**config.mk**
```make
export PLATFORM = asap7
export DESIGN_NAME = hazard_stall_unit
export DESIGN_NICKNAME = d
export VERILOG_FILES = /design/src/rtl/hazard_pkg.sv /design/src/rtl/sat_counter.sv /design/src/rtl/hazard_stall_unit.sv
export SDC_FILE = /design/constraint.sdc
export NUM_CORES = 1
export LEC_CHECK = 0
export BUFFER_PORTS_ARGS = -buffer_cell BUFx2_ASAP7_75t_R
export CAP_MARGIN = 20
export CORE_MARGIN = 1
export CORE_UTILIZATION = 54
export CORNER = WC
export DETAILED_ROUTE_END_ITERATION = 6
export GPL_TIMING_DRIVEN = 0
export PLACE_DENSITY = 0.84
export SETUP_SLACK_MARGIN = 30.0
export SYNTH_ARGS = -nofsm -noshare
export SYNTH_HDL_FRONTEND = slang
export SYNTH_SLANG_ARGS = --single-unit
export TNS_END_PERCENT = 100
```
**constraint.sdc**
```tcl
# times in ps, capacitances in fF
create_clock -name clk -period 1370 [get_ports clk]
set_clock_uncertainty 5 [all_clocks]
set_input_delay 274 -clock clk [delete_from_list [all_inputs] [get_ports clk]]
set_output_delay 274 -clock clk [all_outputs]
set_load 0.5 [all_outputs]
```
**src/rtl/hazard_pkg.sv**
```systemverilog
// Shared definitions for the pipeline hazard/stall controller.
package hazard_pkg;

   typedef enum logic [1:0] {
      RUN      = 2'b00,
      MEM_WAIT = 2'b01,
      HALT     = 2'b10
   } state_t;

   localparam int unsigned MEM_TIMEOUT_DEFAULT = 255;
   localparam int unsigned CNT_W_DEFAULT       = 16;

   // True when the ID instruction really depends on dst through src ($0 never counts).
   function automatic logic depMatch(input logic uses, input logic [4:0] src, input logic [4:0] dst);
      return uses && (src != 5'd0) && (src == dst);
   endfunction

endpackage

```
**src/rtl/sat_counter.sv**
```systemverilog
// Up-counter that sticks at all-ones; used for the stall/flush statistics.
module sat_counter #(
   parameter int W = 16
) (
   input  logic         clk,
   input  logic         rst_n,
   input  logic         inc,
   input  logic         clear,
   output logic [W-1:0] count
);

   logic [W-1:0] r_count;

   always_ff @(posedge clk or negedge rst_n) begin
      if (!rst_n) begin
         r_count <= '0;
      end else if (clear) begin
         r_count <= '0;
      end else if (inc && (r_count != {W{1'b1}})) begin
         r_count <= r_count + W'(1);
      end
   end

   assign count = r_count;

endmodule

```
**src/rtl/hazard_stall_unit.sv**
```systemverilog
// Hazard detection and stall/flush control for the 5-stage MIPS pipeline,
// including variable-latency data-memory waits with a timeout into HALT.
module hazard_stall_unit
   import hazard_pkg::*;
#(
   parameter int unsigned MEM_TIMEOUT = MEM_TIMEOUT_DEFAULT,
   parameter int unsigned CNT_W       = CNT_W_DEFAULT
) (
   input  logic             clk,
   input  logic             rst_n,
   input  logic [4:0]       ID_Rs,
   input  logic [4:0]       ID_Rt,
   input  logic             ID_UsesRs,
   input  logic             ID_UsesRt,
   input  logic             ID_IsBranch,
   input  logic             BranchTaken,
   input  logic [4:0]       ID_EX_RegRd,
   input  logic             ID_EX_RegWrite,
   input  logic             ID_EX_MemRead,
   input  logic [4:0]       EX_MEM_RegRd,
   input  logic             EX_MEM_MemRead,
   input  logic             EX_MEM_MemWrite,
   input  logic             DMEM_Ready,
   output logic             PCWrite,
   output logic             IF_ID_Write,
   output logic             ID_EX_Write,
   output logic             EX_MEM_Write,
   output logic             IF_ID_Flush,
   output logic             ID_EX_Bubble,
   output logic             MEM_WB_Bubble,
   output logic             MemTimeout,
   output logic [CNT_W-1:0] StallCount,
   output logic [CNT_W-1:0] FlushCount
);

   state_t     r_state;
   state_t     w_nextState;
   logic [7:0] r_waitCnt;
   logic [7:0] w_nextWaitCnt;
   logic       r_memTimeout;
   logic       w_nextMemTimeout;

   logic w_matchEx;
   logic w_matchMem;
   logic w_memPending;
   logic w_freeze;
   logic w_loadUse;
   logic w_branchData;
   logic w_stall;
   logic w_flush;

   assign w_matchEx    = depMatch(ID_UsesRs, ID_Rs, ID_EX_RegRd)  || depMatch(ID_UsesRt, ID_Rt, ID_EX_RegRd);
   assign w_matchMem   = depMatch(ID_UsesRs, ID_Rs, EX_MEM_RegRd) || depMatch(ID_UsesRt, ID_Rt, EX_MEM_RegRd);
   assign w_memPending = (EX_MEM_MemRead || EX_MEM_MemWrite) && !DMEM_Ready;
   assign w_freeze     = (r_state == HALT) || w_memPending;
   assign w_loadUse    = ID_EX_MemRead && w_matchEx;
   assign w_branchData = ID_IsBranch && ((ID_EX_RegWrite && w_matchEx) || (EX_MEM_MemRead && w_matchMem));
   assign w_stall      = w_loadUse || w_branchData;
   // A stalled branch has invalid operands, so its taken result is ignored.
   assign w_flush      = ID_IsBranch && BranchTaken && !w_stall;

   always_ff @(posedge clk or negedge rst_n) begin
      if (!rst_n) begin
         r_state      <= RUN;
         r_waitCnt    <= 8'd0;
         r_memTimeout <= 1'b0;
      end else begin
         r_state      <= w_nextState;
         r_waitCnt    <= w_nextWaitCnt;
         r_memTimeout <= w_nextMemTimeout;
      end
   end

   always_comb begin
      w_nextState      = r_state;
      w_nextWaitCnt    = r_waitCnt;
      w_nextMemTimeout = r_memTimeout;
      case (r_state)
         RUN: begin
            if (w_memPending) begin
               w_nextState   = MEM_WAIT;
               w_nextWaitCnt = 8'd1;
            end
         end
         MEM_WAIT: begin
            if (!w_memPending) begin
               w_nextState   = RUN;
               w_nextWaitCnt = 8'd0;
            end else if (r_waitCnt == 8'(MEM_TIMEOUT)) begin
               w_nextState      = HALT;
               w_nextMemTimeout = 1'b1;
            end else begin
               w_nextWaitCnt = r_waitCnt + 8'd1;
            end
         end
         HALT: begin
            w_nextState = HALT;
         end
         default: begin
            w_nextState   = RUN;
            w_nextWaitCnt = 8'd0;
         end
      endcase
   end

   // Priority: reset hold, then freeze, then load-use/branch-data stall, then flush.
   always_comb begin
      PCWrite       = 1'b1;
      IF_ID_Write   = 1'b1;
      ID_EX_Write   = 1'b1;
      EX_MEM_Write  = 1'b1;
      IF_ID_Flush   = 1'b0;
      ID_EX_Bubble  = 1'b0;
      MEM_WB_Bubble = 1'b0;
      if (!rst_n) begin
         PCWrite       = 1'b0;
         IF_ID_Write   = 1'b0;
         ID_EX_Write   = 1'b0;
         EX_MEM_Write  = 1'b0;
         ID_EX_Bubble  = 1'b1;
         MEM_WB_Bubble = 1'b1;
      end else if (w_freeze) begin
         PCWrite       = 1'b0;
         IF_ID_Write   = 1'b0;
         ID_EX_Write   = 1'b0;
         EX_MEM_Write  = 1'b0;
         MEM_WB_Bubble = 1'b1;
      end else if (w_stall) begin
         PCWrite      = 1'b0;
         IF_ID_Write  = 1'b0;
         ID_EX_Bubble = 1'b1;
      end else if (w_flush) begin
         IF_ID_Flush = 1'b1;
      end
   end

   assign MemTimeout = r_memTimeout;

   sat_counter #(.W(CNT_W)) u_stallCounter (
      .clk   (clk),
      .rst_n (rst_n),
      .inc   (!PCWrite),
      .clear (1'b0),
      .count (StallCount)
   );

   sat_counter #(.W(CNT_W)) u_flushCounter (
      .clk   (clk),
      .rst_n (rst_n),
      .inc   (IF_ID_Flush),
      .clear (1'b0),
      .count (FlushCount)
   );

endmodule

```
==> impl_metrics.csv <==
group,metric,value,unit
layout,antennaDiodeCount,0,
yosys,synth_area_per_cell,0.141,um2
floorplan,coreArea,70.5,um2
layout,fillers,388,
pwr,p_leak,579,nW
run_status,outcome,"finished, final reports clean",
pwr,p_switching,0.0119,mW
yosys,ys_seq_area_frac,0.418,
floorplan,dieWidth,10.5,um
clock_tree,root_buffer,"BUFx2",
timing,slew_headroom,0.686,
layout,nNetsFinal,429,
timing,finalHoldViolations,0,
worst_setup_path,end_kind,"output port",
yosys,synthDistinctLibCells,31,
floorplan,num_rows,31,
timing,rsz0062_at_grt,"false",
worst_setup_path,cp.arrival,757,ps
global_route,grt_pass1_vias,2715,
drt,via_count,2870,
clock_tree,clk_latency,82,ps
global_route,grt_usage,0.0828,
worst_hold_path,worstHoldStart,"MemTimeout",
run,maxCapViolations,0,
drt,initialDrtViolationCount,62,
drt,wl_per_cell,1.57,um
yosys,synthCells,277,
placed_design,dpl.hpwl,593,um
layout,drive_gt1_frac,0.378,
clock_tree,cts_buffers,5,
timing,setup_tns,0,ps
drt,dr.pass1.iters,3,
timing,slew_violations,0,
timing,worst_pin_slew,101,ps
global_route,grt_remaining_overflow,0,
placed_design,place_area,47.7,um2
placed_design,gp_congestion,0.553,
clock_tree,htreeDepth,2,
clock_tree,cts_setup_buffers,0,
pwr,ir_drop,0.281,mV
global_route,grt_max_degree,46,
floorplan,die_area,110,um2
yosys,synth_seq_cells,43,
timing,setup_violations,0,
worst_setup_path,crit_start,"rst_n",
floorplan,die_h,10.5,um
placed_design,port_buffers,70,
worst_setup_path,required,1091,ps
pwr,p_int,0.0298,mW
clock_tree,clk_pin_slew_worst_paths,57,ps
worst_setup_path,critPathKind,"in2out",
timing,finalCritPeriodShare,0.756,
pwr,clkPwrFrac,0.362,
pwr,power_frac_comb,0.156,
drt,drt-vias-per-instance,6.23,
yosys,yosysWarnings,1,
layout,finalInstanceArea,48.9,um2
worst_setup_path,crit_path_start_kind,"input pin",
pwr,power_density,863,mW/mm2
yosys,synth_area,39.0,um2
drt,drc,0,
worst_setup_path,timing.rr.start,"u_stallCounter.count[1]",
drt,wirelength,726,um
layout,syn_to_final_growth,25.6,%
clock_tree,cts_resized,0,
worst_hold_path,hp-class,"reg2reg",
timing,max_freq,965,MHz
global_route,grt_pass1_wl,1210,um
floorplan,io_pins,71,
drt,antenna_left,0,
clock_tree,clk_path_buf_depth,2,
clock_tree,cts_num_sinks,43,
pwr,sequentialPowerShare,0.483,
clock_tree,cts_tree,"done",
timing,period_minus_slack,1036,ps
clock_tree,ctsHoldBuffers,0,
worst_setup_path,crit_fanout,19,
floorplan,start_util,0.553,
pwr,switching_share,0.281,
[path summary, 6_finish.rpt]
check | end | slack (ps) | depth (start not counted)
max in group asynchronous | r_waitCnt[7] | 1038 | 3
min in group asynchronous | u_stallCounter.count[12] | 181 | 1
worst max-delay path | PCWrite | 334 | 13
worst min register to register | MemTimeout | 76 | 1
worst max register to register | u_stallCounter.count[3] | 795 | 7
worst min-delay path | MemTimeout | 76 | 1
[critical path, cell delays in order]
cell	delay [ps]
BUFx2	54
BUFx12	63
BUFx12f	37
OAI21x1	18
OR2x2	36
BUFx2	39
OR3x1	45
AO21x1	34
BUFx3	41
INVx3	22
BUFx6f	34
BUFx2	29
BUFx2	24
[power groups by stage]
stage / clock network (mW) / logic (mW) / registers, mW
floorplan: 0 / 0.00359 / 0.0211
global placement: 0 / 0.00614 / 0.0211
detailed placement: 0 / 0.00621 / 0.0211
CTS: 0.0155 / 0.00622 / 0.0204
global route: 0.0164 / 0.00690 / 0.0204
finish: 0.0153 / 0.00658 / 0.0204
[metal layers]
| metal | wire (um) | vias up | share of wire | track usage |
|---|---|---|---|---|
| M1 | - | 1116 | - | - |
| M2 | 247 | 1551 | 0.34 | 0.164 |
| M3 | 365 | 174 | 0.50 | 0.171 |
| M4 | 91 | 29 | 0.13 | 0.0459 |
| M5 | 22 | 0 | 0.030 | 0.0237 |
| M6 | 0 | 0 | 0 | 0 |
| M7 | 0 | - | 0 | 0 |
[registers in the layout (all words and copies together) (netlist names)]
name and flops:
u_stallCounter.count 16, r_waitCnt 8, MemTimeout 1, u_flushCounter.count 16, r_state 2
[cell usage after synthesis, drive strengths merged]
cell type  number  share of area
BUF            10          0.021
AO21           11          0.025
OA21            9          0.024
NAND2           6          0.013
AOI211          1         0.0045
AND4           13          0.034
OA211           3         0.0090
AND2            5          0.013
OR2             6          0.013
AND5            4          0.012
TIEHI           1         0.0011
NOR2           11          0.025
INV            53          0.060
AO32            1         0.0030
OR5             3         0.0090
AND3           13          0.030
OR4            16          0.042
AO22            1         0.0034
AOI22           2         0.0075
XNOR2          39           0.16
DFFASRHQN      43           0.42
AOI21           3         0.0090
OR3            12          0.027
OA22            2         0.0075
OAI21           9          0.027
[per-stage QoR]
stage / cells / hold WS (ps) / total power, mW / utilization / setup WS, ps
after floorplan: 319 / 73.2 / 0.0247 / - / 485
after global placement: 451 / 77.6 / 0.0273 / 0.677 / 304
after detailed placement: 451 / 76.1 / 0.0273 / 0.677 / 303
after CTS: 459 / 76.8 / 0.0422 / 0.687 / 302
after global routing: 461 / 79.4 / 0.0437 / 0.694 / 312
final: 461 / 76.3 / 0.0423 / 0.694 / 334
[layout make-up]
type	instances	area, um2	share of cell area
well taps	62	1.81	0.0369
flip-flops and latches	43	16.3	0.333
inverters	53	2.35	0.0480
tie cells	43	1.88	0.0384
repair buffers	72	5.60	0.114
plain buffers	10	0.831	0.0170
clock buffers	8	0.714	0.0146
multi-input cells	170	19.4	0.397
[cells by family (layout without fill, tap and decap cells)]
kind of cell / after synthesis / count (layout) / share of synthesized area
other: 1 / 43 / 0.00112
and+or+nand+nor: 89 / 89 / 0.218
AOI/OAI and AO/OA: 42 / 42 / 0.119
xor gates and xnor gates: 39 / 39 / 0.162
buffers and inverters: 63 / 143 / 0.0816
DFF: 43 / 43 / 0.418
[layout by cell type (no fill, tap or decap), types with 5 or more instances in the layout]
master | netlist | final
BUFx2 | 7 | 84
INVx1 | 52 | 52
DFFASRHQNx1 | 43 | 43
TIEHIx1 | 1 | 43
XNOR2x2 | 34 | 34
OR4x1 | 16 | 16
AND4x1 | 13 | 13
AND3x1 | 12 | 12
OR3x1 | 12 | 12
AO21x1 | 11 | 11
NOR2x1 | 11 | 11
OA21x2 | 9 | 9
OAI21x1 | 9 | 9
OR2x2 | 6 | 6
NAND2x1 | 6 | 6
XNOR2x1 | 5 | 5
No activity file was read; power rests on OpenSTA's default activity.
